File: src/rtl/fpmul_arbiter.sv
// fpmul_arbiter: round-robin sharing of one val/rdy fixed-point multiplier
// among NREQ requesters, one operation in flight at a time.
// Optional build macro FPMUL_ARB_STATS_EN adds op_count / stall_count outputs.
module fpmul_arbiter #(
  parameter  int unsigned NREQ = 4,
  parameter  int unsigned N    = 32,
  localparam int unsigned IDXW = $clog2(NREQ)
) (
  input  logic                clk,
  input  logic                reset_n,
  input  logic [NREQ-1:0]     req_val,
  output logic [NREQ-1:0]     req_rdy,
  input  logic [NREQ*N-1:0]   req_a,
  input  logic [NREQ*N-1:0]   req_b,
  output logic [NREQ-1:0]     resp_val,
  input  logic [NREQ-1:0]     resp_rdy,
  output logic [N-1:0]        resp_c,
  output logic [IDXW-1:0]     grant_idx,
  output logic                mul_snd_val,
  input  logic                mul_snd_rdy,
  output logic [N-1:0]        mul_a,
  output logic [N-1:0]        mul_b,
  input  logic                mul_rcv_val,
  output logic                mul_rcv_rdy,
  input  logic [N-1:0]        mul_c
`ifdef FPMUL_ARB_STATS_EN
  ,
  output logic [31:0]         op_count,
  output logic [31:0]         stall_count
`endif
);

  typedef enum logic [1:0] {S_IDLE, S_ISSUE, S_WAIT, S_RESP} state_t;

  state_t          state;
  logic [IDXW-1:0] prio;
  logic [N-1:0]    op_a;
  logic [N-1:0]    op_b;

  logic            found_hi;
  logic            found_lo;
  logic [IDXW-1:0] idx_hi;
  logic [IDXW-1:0] idx_lo;
  logic            sel_found;
  logic [IDXW-1:0] sel_idx;
  logic [N-1:0]    sel_a;
  logic [N-1:0]    sel_b;
  logic            accept;
  logic            resp_hs;

  assign mul_a = op_a;
  assign mul_b = op_b;

  // Round-robin pick: first valid at or above prio, else first valid below prio.
  always_comb begin
    found_hi = 1'b0;
    found_lo = 1'b0;
    idx_hi   = '0;
    idx_lo   = '0;
    for (int i = 0; i < int'(NREQ); i++) begin
      if (req_val[i] && (IDXW'(i) >= prio) && !found_hi) begin
        found_hi = 1'b1;
        idx_hi   = IDXW'(i);
      end
      if (req_val[i] && (IDXW'(i) < prio) && !found_lo) begin
        found_lo = 1'b1;
        idx_lo   = IDXW'(i);
      end
    end
    sel_found = found_hi | found_lo;
    sel_idx   = found_hi ? idx_hi : idx_lo;
  end

  // Operand mux and one-hot accept for the selected requester, IDLE only.
  always_comb begin
    sel_a   = '0;
    sel_b   = '0;
    req_rdy = '0;
    for (int i = 0; i < int'(NREQ); i++) begin
      if (IDXW'(i) == sel_idx) begin
        sel_a = req_a[i*N +: N];
        sel_b = req_b[i*N +: N];
      end
      req_rdy[i] = (state == S_IDLE) && sel_found && (IDXW'(i) == sel_idx);
    end
  end

  assign accept  = (state == S_IDLE) && sel_found;
  assign resp_hs = |(resp_val & resp_rdy);

  // Control FSM with registered multiplier/response handshakes.
  always_ff @(posedge clk or negedge reset_n) begin
    if (!reset_n) begin
      state       <= S_IDLE;
      prio        <= '0;
      grant_idx   <= '0;
      op_a        <= '0;
      op_b        <= '0;
      resp_c      <= '0;
      resp_val    <= '0;
      mul_snd_val <= 1'b0;
      mul_rcv_rdy <= 1'b1;
    end else begin
      case (state)
        S_IDLE: begin
          if (accept) begin
            op_a        <= sel_a;
            op_b        <= sel_b;
            grant_idx   <= sel_idx;
            mul_snd_val <= 1'b1;
            mul_rcv_rdy <= 1'b0;
            state       <= S_ISSUE;
          end
        end
        S_ISSUE: begin
          if (mul_snd_rdy) begin
            mul_snd_val <= 1'b0;
            mul_rcv_rdy <= 1'b1;
            state       <= S_WAIT;
          end
        end
        S_WAIT: begin
          if (mul_rcv_val) begin
            resp_c <= mul_c;
            for (int i = 0; i < int'(NREQ); i++) begin
              resp_val[i] <= (IDXW'(i) == grant_idx);
            end
            mul_rcv_rdy <= 1'b0;
            state       <= S_RESP;
          end
        end
        S_RESP: begin
          if (resp_hs) begin
            resp_val    <= '0;
            prio        <= (grant_idx == IDXW'(NREQ - 1)) ? '0 : grant_idx + IDXW'(1);
            mul_rcv_rdy <= 1'b1;
            state       <= S_IDLE;
          end
        end
        default: state <= S_IDLE;
      endcase
    end
  end

`ifdef FPMUL_ARB_STATS_EN
  // Saturating completed-operation and blocked-request counters.
  always_ff @(posedge clk or negedge reset_n) begin
    if (!reset_n) begin
      op_count    <= '0;
      stall_count <= '0;
    end else begin
      if (resp_hs && (op_count != '1)) begin
        op_count <= op_count + 32'd1;
      end
      if ((|req_val) && !(|req_rdy) && (stall_count != '1)) begin
        stall_count <= stall_count + 32'd1;
      end
    end
  end
`endif

endmodule
File: config.mk
export PLATFORM = asap7
export DESIGN_NAME = fpmul_arbiter
export DESIGN_NICKNAME = d
export VERILOG_FILES = /design/src/rtl/fpmul_arbiter.sv
export SDC_FILE = /design/constraint.sdc
export NUM_CORES = 1
export LEC_CHECK = 0
export ABC_AREA = 1
export BUFFER_PORTS_ARGS = -buffer_cell BUFx2_ASAP7_75t_R
export CAP_MARGIN = 20
export CORE_UTILIZATION = 35
export CORNER = BC
export DETAILED_ROUTE_END_ITERATION = 7
export PLACE_DENSITY = 0.58
export RECOVER_POWER = 50
export SYNTH_ARGS = -nofsm -noshare
export SYNTH_HDL_FRONTEND = slang
export SYNTH_SLANG_ARGS = --single-unit
File: constraint.sdc
# times in ps, capacitances in fF
create_clock -name clk -period 250 [get_ports clk]
set_clock_uncertainty 20 [all_clocks]
set_input_delay 25 -clock clk [delete_from_list [all_inputs] [get_ports clk]]
set_output_delay 25 -clock clk [all_outputs]
set_load 2 [all_outputs]
Word-level counts from Yosys, hierarchy flattened
Cells that the tools add are included.
Storage, ports and cells
  memory bits (read-only): 0
  logic and storage cells: 103
  output and inout port bits: 108
  input port bits: 300
  memories: 0
  bits in writable memories: 0
  bits in registers: 108
  latch bits: 0
Cells by class
  shifts and indexed selects: 0
  bitwise operators: 2
  reductions and logical operators: 33
  div/mod/pow operators: 0
  add/sub/neg operators: 1
  multiply operators: 0
  $lt $le $gt $ge: 6
  muxes and demuxes: 38
  eq/ne operators: 14
Operator list (count)
  two-way mux 32 bit: 8
  two-way mux 2 bit: 9
  logical AND 1 bit: 16
  two-way mux 1 bit: 15
  equality test 2 bit, first input constant: 4
  two-way mux 4 bit: 2
  inequality test 2 bit, second input constant: 4
  one-hot mux 2 bit (4 select lines): 1
  one-hot mux 4 bit (2 select lines): 1
  equality test 2 bit, second input constant: 3
  logical NOT 2 bit: 3
  AND reduction 2 bit: 3
  AND reduction 3 bit: 2
  logical NOT 1 bit: 5
  AND 4 bit: 1
  equality test 1 x 2 -> 1 bit, first input constant: 2
  >= comparator 1 x 2 -> 1 bit, first input constant: 2
  less-than comparator 1 x 2 -> 1 bit, first input constant: 2
  one-hot mux 1 bit (4 select lines): 1
  AND reduction 4 bit: 1
  nonzero test 2 bit: 2
  OR reduction 4 bit: 1
  adder 2 x 1 -> 2 bit, second input constant: 1
  equality test 2 x 1 -> 1 bit, second input constant: 1
  4 further kinds: 4

Logic depth before layout (Yosys ltp)
Gate-level depths: netlist of the first run.
  depth after elaboration: 18
  depth in mapped cells: 12
  mapped depth without buffers: 8

Worst setup path after synthesis of the first run
OpenSTA, ideal clock, no wires.
  path kind: register to output
  from: reg prio[1]
  to: out req_rdy[1]
  required time: 205.0 ps
  data arrival time: 202.5 ps
  stages on the path, launching flop included: 10
  path buffers: 4
  setup slack: 2.5 ps
  cells stage by stage: DFFASRHQNx1 -> BUFx6f -> OAI21x1 -> INVx1 -> NOR3x1 -> AOI21x1 -> BUFx3 -> BUFx6f -> BUFx4f -> AND3x1
Between the ends
  word-level cells in the longest chain between the ends: 15
  elaborated cells between the ends (all ways): 39
  those cells by class: order compare: 6; eq/ne: 1; mux: 13; bitwise: 1; reduce/logical: 18
RTL lines
  start: declaration: RTL line 36  | logic [IDXW-1:0] prio;
  start signal: assignment: RTL line 135  | prio <= (grant_idx == IDXW'(NREQ - 1)) ? '0 : grant_idx + IDXW'(1);
  >= comparator 1 x 2 -> 1 bit: RTL line 61  | if (req_val[i] && (IDXW'(i) >= prio) && !found_hi) begin
  logical AND 1 bit: RTL line 61
  two-way mux 1 bit: RTL line 61
  logical NOT 1 bit: RTL line 61
  logical AND 1 bit: RTL line 61
  two-way mux 1 bit: RTL line 61
  logical NOT 1 bit: RTL line 61
  logical AND 1 bit: RTL line 61
  two-way mux 1 bit: RTL line 61
  logical NOT 1 bit: RTL line 61
  logical AND 1 bit: RTL line 61
  two-way mux 2 bit / two-way mux 1 bit (equally long branches): RTL line 61
  two-way mux 2 bit / bitwise OR 1 bit (equally long branches): RTL line 71, 70
  equality test 1 x 2 -> 1 bit / logical AND 1 bit (equally long branches): RTL line 84  | req_rdy[i] = (state == S_IDLE) && sel_found && (IDXW'(i) == sel_idx);
  logical AND 1 bit (*): RTL line 84
  end: declaration: RTL line 12  | output logic [NREQ-1:0] req_rdy,
Every way passes the cells marked *; elsewhere a longest branch is shown, timed or not.

Worst setup path after layout of the first run
  from: reg prio[1]
  to: reg op_a[15] (netlist: mul_a[15])
Between the ends
  word-level cells in the longest chain between the ends: 18
  elaborated cells between the ends (all ways): 46
  those cells by class: order compare: 6; eq/ne: 3; mux: 17; bitwise: 1; reduce/logical: 19
RTL lines
  >= comparator 1 x 2 -> 1 bit: RTL line 61
  logical AND 1 bit: RTL line 61
  two-way mux 1 bit: RTL line 61
  logical NOT 1 bit: RTL line 61
  logical AND 1 bit: RTL line 61
  two-way mux 1 bit: RTL line 61
  logical NOT 1 bit: RTL line 61
  logical AND 1 bit: RTL line 61
  two-way mux 1 bit: RTL line 61
  logical NOT 1 bit: RTL line 61
  logical AND 1 bit: RTL line 61
  two-way mux 2 bit / two-way mux 1 bit (equally long branches): RTL line 61
  two-way mux 2 bit: RTL line 71  | sel_idx = found_hi ? idx_hi : idx_lo;
  logical NOT 2 bit: RTL line 80  | if (IDXW'(i) == sel_idx) begin
  two-way mux 32 bit (4 in a row): RTL line 80
  end signal: assignment: RTL line 107  | op_a <= sel_a;
  end: declaration: RTL line 37  | logic [N-1:0] op_a;
Several ways; a longest one is shown, not always the timed one.
A chain may end at the register's enable or synchronous reset.

==> results of run 1 <==
-- per-stage QoR --
stage / area (um2) / util, % / setup TNS (ps) / power [uW] / setup slack [ps]
floorplan: 141 / - / 0 / 3850 / 2.49
global placement: 176 / 46.1 / 0 / 4680 / 2.40
detailed placement: 176 / 46.1 / 0 / 4690 / 0.289
CTS: 209 / 54.7 / -972 / 5330 / -30.7
global route: 242 / 63.4 / -1740 / 6110 / -38.9
finish: 242 / 63.4 / -1188 / 5900 / -30.5
-- placed cells by master (no fill, tap or decap), types with 30 or more instances in the layout --
| master | n |
|---|---|
| NOR2x1 | 256 |
| AOI21x1 | 71 |
| INVx1 | 314 |
| TIEHIx1 | 108 |
| BUFx6f | 30 |
| NAND2x1 | 135 |
| DFFASRHQNx1 | 108 |
| AND3x1 | 40 |
| BUFx3 | 53 |
| BUFx2 | 1105 |
| AO21x1 | 38 |
| NOR3x1 | 103 |
-- routing by layer --
layer | routed length, um | track usage (%) | vias to the layer above
M6 | 0 | 0 | 0
M3 | 2620 | 22.2 | 1150
M4 | 639 | 5.13 | 274
M2 | 1620 | 22.8 | 7966
M5 | 297 | 3.93 | 0
M7 | 0 | 0 | -
M1 | - | - | 5952
-- worst reg2reg max path, delay by kind of cell, from the launching register on --
family	cells	stage delay (ps)
and+or+nand+nor	4	41
DFF	1	46
buffers and inverters	7	124
AOI/OAI and AO/OA	3	38
-- synthesized netlist by cell type, types with 4 or more instances --
master	n
INVx1	316
DFFASRHQNx1	108
NOR2x1	281
AOI21x1	71
NAND2x1	137
BUFx3	15
AO21x1	38
BUFx4f	8
BUFx6f	15
OAI21x1	9
BUFx2	29
NAND3x1	4
AND3x1	40
NOR3x1	121
-- layout make-up --
cell class              instances  share of cell area, %
multi-input cells             714                   32.4
repair buffers               1220                   40.3
clock inverters                 6                  0.530
well taps                     144                   1.73
clock buffers                  10                  0.410
flip-flops and latches        108                   16.9
tie cells                     108                   1.95
inverters                     317                   5.75
-- sequential cells by signal (all words and copies together), names as in the netlist --
name,count
grant_idx,2
mul_a,32
mul_b,32
mul_rcv_rdy,1
mul_snd_val,1
prio,2
resp_c,32
resp_val,4
state,2
-- power by group through the flow --
| stage | clock [uW] | sequential [uW] | combinational, uW |
|---|---|---|---|
| finish | 375 | 1240 | 4280 |
| global route | 394 | 1260 | 4450 |
| CTS | 372 | 1240 | 3710 |
| detailed placement | 0 | 1270 | 3420 |
| global placement | 0 | 1260 | 3410 |
| floorplan | 0 | 1260 | 2590 |
-- worst max path at each step --
stage / to / slack, ps
final: mul_a[15] / -31
after global routing: mul_a[15] / -39
after CTS: req_rdy[1] / -31
after detailed placement: mul_b[3] / 0.3
after global placement: mul_b[9] / 2
after floorplan: req_rdy[1] / 2
-- cells by family after synthesis --
| family | synth area share, % |
|---|---|
| AOI/OAI and AO/OA | 9.97 |
| buffers and inverters | 15.0 |
| DFF | 30.1 |
| xor gates and xnor gates | 0.118 |
| other | 0.0322 |
| and+or+nand+nor | 44.7 |
-- what timing repair did --
item | in CTS | in global routing
gates resized for setup | 28 | 109
setup buffers | 13 | 26
endpoints found under the hold margin | 128 | 64
pin swaps | 19 | 43
cloned | 2 | 10
hold buffers | 381 | 315
endpoints found under the setup margin | 27 | 68
==> results.yml, run 1 <==
final_layout:
  multi_input_area_um2: 78.5
  area_growth_syn_to_layout_pct: 78.2
  n_antenna_cell: 0
  drive_above_1_share_pct: 52.1
  fin_nets: 2778
  seqCellArea_um2: 40.9
  nFillCells: 1733
  fin_cells: 2627
sta:
  rsz0062_at_grt: "true"
  hold-worst-slack_ps: -0.462
  finalCritPeriodShare_pct: 112
  setup_viol_count_final: 67
  slew_headroom_pct: 60.7
  max_freq_mhz: 3560
  final_hold_viol_count: 1
  worst_slew_pin_slew_ps: 126
  finalMaxSlewViolations: 0
  worst_slack_ps: -30.5
  fin_crit_ps: 281
route:
  ant_nets: 0
  vias: 15300
  drc: 0
  via_per_inst: 5.84
  routed_wl_um: 5180
  drt_pass1_iterations: 4
  routedWlPerCell_um: 1.97
  drt-initial-drc-count: 200
pwr:
  sw_frac_of_total_pct: 46.7
  share_seq_of_total_power_pct: 21.1
  power.leakage_uw: 0.131
  p_int_uw: 3140
  vdd_drop_max_mv: 7.56
  clkPwrFrac_pct: 6.3
  power.switching_uw: 2760
  pwr_density_cell_nw_per_um2: 24400
  combPwrFrac_pct: 72.6
synthesis:
  synthFlopType: "DFFASRHQNx1"
  ys_async_sr_fraction_pct: 100
  synth_area_leader_cell: "DFFASRHQNx1"
  yosys.area.top_type_share_pct: 30.1
  synth.cell_area_um2: 136
  syn_area_per_cell_um2: 0.113
  synth_area_leaders: "DFFASRHQNx1, NOR2x1, NOR3x1, INVx1, NAND2x1"
  yosysSeqAreaShare_pct: 30.1
  synth_cell_types: 24
  ys_seq_elements: 108
  ys_warn_count: 1
  netlist_instances: 1207
worst_setup_path:
  critPathTopFamily: "buffers and inverters"
  reg2reg_to: "mul_a[15]"
  crit_buf_inv: 7
  cp_slowest_cell: "DFFASRHQNx1"
  end_kind: "flip-flop"
  cp_cell_sequence: "BUFx6f -> BUFx6f -> NOR2x2 -> NAND2x1 -> OAI21x1 -> OAI21x1 -> BUFx10 -> BUFx3 -> BUFx12f -> BUFx6f -> BUFx12f -> NOR3x2 -> NOR2x1 -> AOI21x1"
  rr_worst_depth: 14
  cp.depth: 14
  reg2reg_slack_ps: -31
  required_ps: 270
  crit_fanout: 7
  slowest_delay_ps: 46
  crit_start: "prio[1]"
  cpMostUsedCell: "BUFx6f"
  cp_data_arrival_time_ps: 301
  startpoint_type: "flip-flop"
  r2r-start: "prio[1]"
  critical_path_class: "flip-flop to flip-flop"
grt:
  grt_max_degree: 42
  globalRouteOverflowTotal: 0
  track_usage_pct: 11.0
  grt_pass1_vias: 13000
  grt_pass1_wl_um: 6640
clock_network:
  cts_buffers: 9
  cts-htree-levels: 3
  clk_pin_slew_ps: 29
  cts_sinks: 108
  clockBufferDepth: 2
  cts_tree: "built"
  clk_latency_ps: 53
  cts_root_buf: "BUFx4"
floorplanning:
  num_rows: 72
  core_area_um2: 382
  start_util_pct: 35.6
  die_y_um: 21.7
  num_io_pins: 408
  dieArea_um2: 471
  die_w_um: 21.7
worst_hold_path:
  hold_class: "input port to flip-flop"
  holdPathEnd: "mul_b[19]"
  hp-start: "req_b[115]"
  min_path_cells: 7
outcome:
  violations: "negative hold slack, negative setup slack"
  status: "finished with violations"
job:
  drv_cap: 0
placed_design:
  hpwlAfterDp_um: 3180
  place_congestion: 0.570
  place_inst: 1865
  io_buffers: 407
Power figures use the tool's default switching activity.
==> run 2: changes to the inputs <==
PLACE_DENSITY = 0.59   (was 0.58)
==> run 2 against run 1 <==
Against the previous run: the flow finishes with violations (negative setup slack); sequential cell count stayed put; via count up 1.1%; critical path type is now flip-flop to primary output; hold slack better by 2.2 ps; die area stayed put; clock power fell by 1%.
==> results.yml, run 2 (synthesis results as in run 1) <==
pwr:
  combPwrFrac_pct: 73.0
  power.switching_uw: 2800
  sw_frac_of_total_pct: 46.7
  vdd_drop_max_mv: 6.74
  p_int_uw: 3190
  clkPwrFrac_pct: 6.2
  share_seq_of_total_power_pct: 20.8
  pwr_density_cell_nw_per_um2: 24600
  power.leakage_uw: 0.135
final_layout:
  most-common-layout-cells: "BUFx2, INVx1, NOR2x1, NOR3x1"
  nFillCells: 1755
  fin_nets: 2788
  n_antenna_cell: 0
  final_util_pct: 63.6
  final_common_cell: "BUFx2"
  drive_above_1_share_pct: 53.6
  final_area_um2: 243
  seqCellArea_um2: 40.9
  area_growth_syn_to_layout_pct: 79.0
  multi_input_area_um2: 79.1
worst_setup_path:
  reg2reg_to: "mul_b[8]"
  reg2reg_slack_ps: -29
  required_ps: 205
  cp_cell_sequence: "BUFx6f -> NAND2x2 -> OAI21x1 -> BUFx3 -> NOR3x1 -> AOI21x1 -> BUFx6f -> INVx3 -> NOR2x1 -> BUFx2"
  cp_data_arrival_time_ps: 234
  rr_worst_depth: 13
  startpoint_type: "flip-flop"
  cpMostUsedCell: "BUFx6f"
  crit_start: "prio[1]"
  cp_slowest_cell: "DFFASRHQNx1"
  slowest_delay_ps: 45
  cp-endpoint: "req_rdy[0]"
  end_kind: "primary output"
  critical_path_class: "flip-flop to primary output"
  crit_fanout: 6
  r2r-start: "prio[1]"
route:
  drt-initial-drc-count: 164
  drc: 0
  routedWlPerCell_um: 1.95
  route.m4.wl_um: 633
  routed_wl_um: 5150
  ant_nets: 0
  dr_wl_m3_um: 2580
  drt_pass1_iterations: 5
  vias: 15500
  wl_m2_um: 1640
  via_per_inst: 5.88
floorplanning:
  die_w_um: 21.7
  num_rows: 72
  num_io_pins: 408
  die_y_um: 21.7
  start_util_pct: 35.6
  core_area_um2: 382
  dieArea_um2: 471
outcome:
  violations: "negative setup slack"
  status: "finished with violations"
sta:
  rsz0062_at_grt: "true"
  worst_slack_ps: -29.5
  setup_viol_count_final: 61
  final_hold_viol_count: 0
  max_freq_mhz: 3580
  finalCritPeriodShare_pct: 112
  worst_slew_pin_slew_ps: 101
  fin_crit_ps: 279
  slew_headroom_pct: 68.3
  finalMaxSlewViolations: 0
clock_network:
  clk_latency_ps: 53
  cts_buffers: 9
  cts-htree-levels: 3
  cts_tree: "built"
  clk_pin_slew_ps: 28
  clockBufferDepth: 2
  cts_root_buf: "BUFx4"
  cts_sinks: 108
grt:
  track_usage_pct: 11.2
  grt_max_degree: 33
  grt_pass1_wl_um: 6740
  grt_pass1_vias: 13200
  globalRouteOverflowTotal: 0
placed_design:
  hpwlAfterDp_um: 3230
  place_congestion: 0.573
  io_buffers: 407
  dpl_cell_area_um2: 177
worst_hold_path:
  hold_class: "input port to flip-flop"
  min_path_cells: 7
job:
  drv_cap: 0
[run 2: cell count changes in the layout (fill, tap and decap cells not counted), moves of 9 or more]
cell / previous run / this run
NOR3x1: 103 / 120
NAND2x2: 4 / 48
BUFx6f: 30 / 39
NOR3x2: 18 / 1
BUFx2: 1105 / 1114
NAND2x1: 135 / 91
[run 2: how the worst min path moves through the flow]
stage	slack, ps	to	from
2_1_floorplan	-21	mul_rcv_rdy	reset_n
3_3_place_gp	21	mul_a[3]	reset_n
3_5_place_dp	20	mul_a[3]	reset_n
4_1_cts	-24	mul_b[26]	req_b[122]
5_1_grt	0.8	mul_rcv_rdy	resp_rdy[3]
6_report	2	mul_b[23]	req_b[119]
[run 2: timing repair]
item                                   CTS  global route
endpoints found under the hold margin  127            64
setup endpoints to repair               13            69
hold buffers                           385           317
setup buffers                           17            11
pin swaps                               21            35
resized for setup                       46           126
cloned                                   2            10
[run 2: power by group through the flow]
| stage | clock network (uW) | registers, uW | logic (uW) |
|---|---|---|---|
| after floorplan | 0 | 1260 | 2590 |
| after global placement | 0 | 1260 | 3440 |
| after detailed placement | 0 | 1260 | 3450 |
| after CTS | 378 | 1240 | 3830 |
| after global routing | 394 | 1260 | 4550 |
| final | 371 | 1240 | 4380 |
[run 2: metrics by stage]
stage / setup slack (ps) / std cells / setup TNS [ps] / power, uW / hold slack [ps]
global route: -40.0 / 2637 / -1584 / 6200 / 0.817
floorplan: 2.49 / 1314 / 0 / 3850 / -20.8
global placement: 4.36 / 1880 / 0 / 4700 / 21.0
finish: -29.5 / 2637 / -1154 / 5990 / 1.70
detailed placement: 1.51 / 1880 / 0 / 4720 / 20.4
CTS: -32.0 / 2300 / -687 / 5450 / -23.8
[run 2: layer usage]
layer | global-route usage [%] | vias to the layer above | part of all wire [%]
M1 | - | 5987 | -
M2 | 23.1 | 8024 | 32
M3 | 22.5 | 1196 | 50
M4 | 5.28 | 291 | 12
M5 | 3.72 | 2 | 5.7
M6 | 0.0527 | 4 | 0.097
M7 | 0 | - | 0.019
[run 2: worst max-delay path: cells and delay by family, from the launching register on]
family	cells	cell delay [ps]
buf+inv	5	78
flops	1	45
simple gates	3	30
compound gates	2	25
[run 2: layout make-up]
| type | count | share of cell area [%] |
|---|---|---|
| Multi-Input combinational cell | 714 | 32.5 |
| Timing Repair Buffer | 1230 | 40.3 |
| Tap cell | 144 | 1.73 |
| Clock inverter | 6 | 0.504 |
| Clock buffer | 10 | 0.408 |
| Inverter | 317 | 5.73 |
| Sequential cell | 108 | 16.8 |
| Tie cell | 108 | 1.94 |
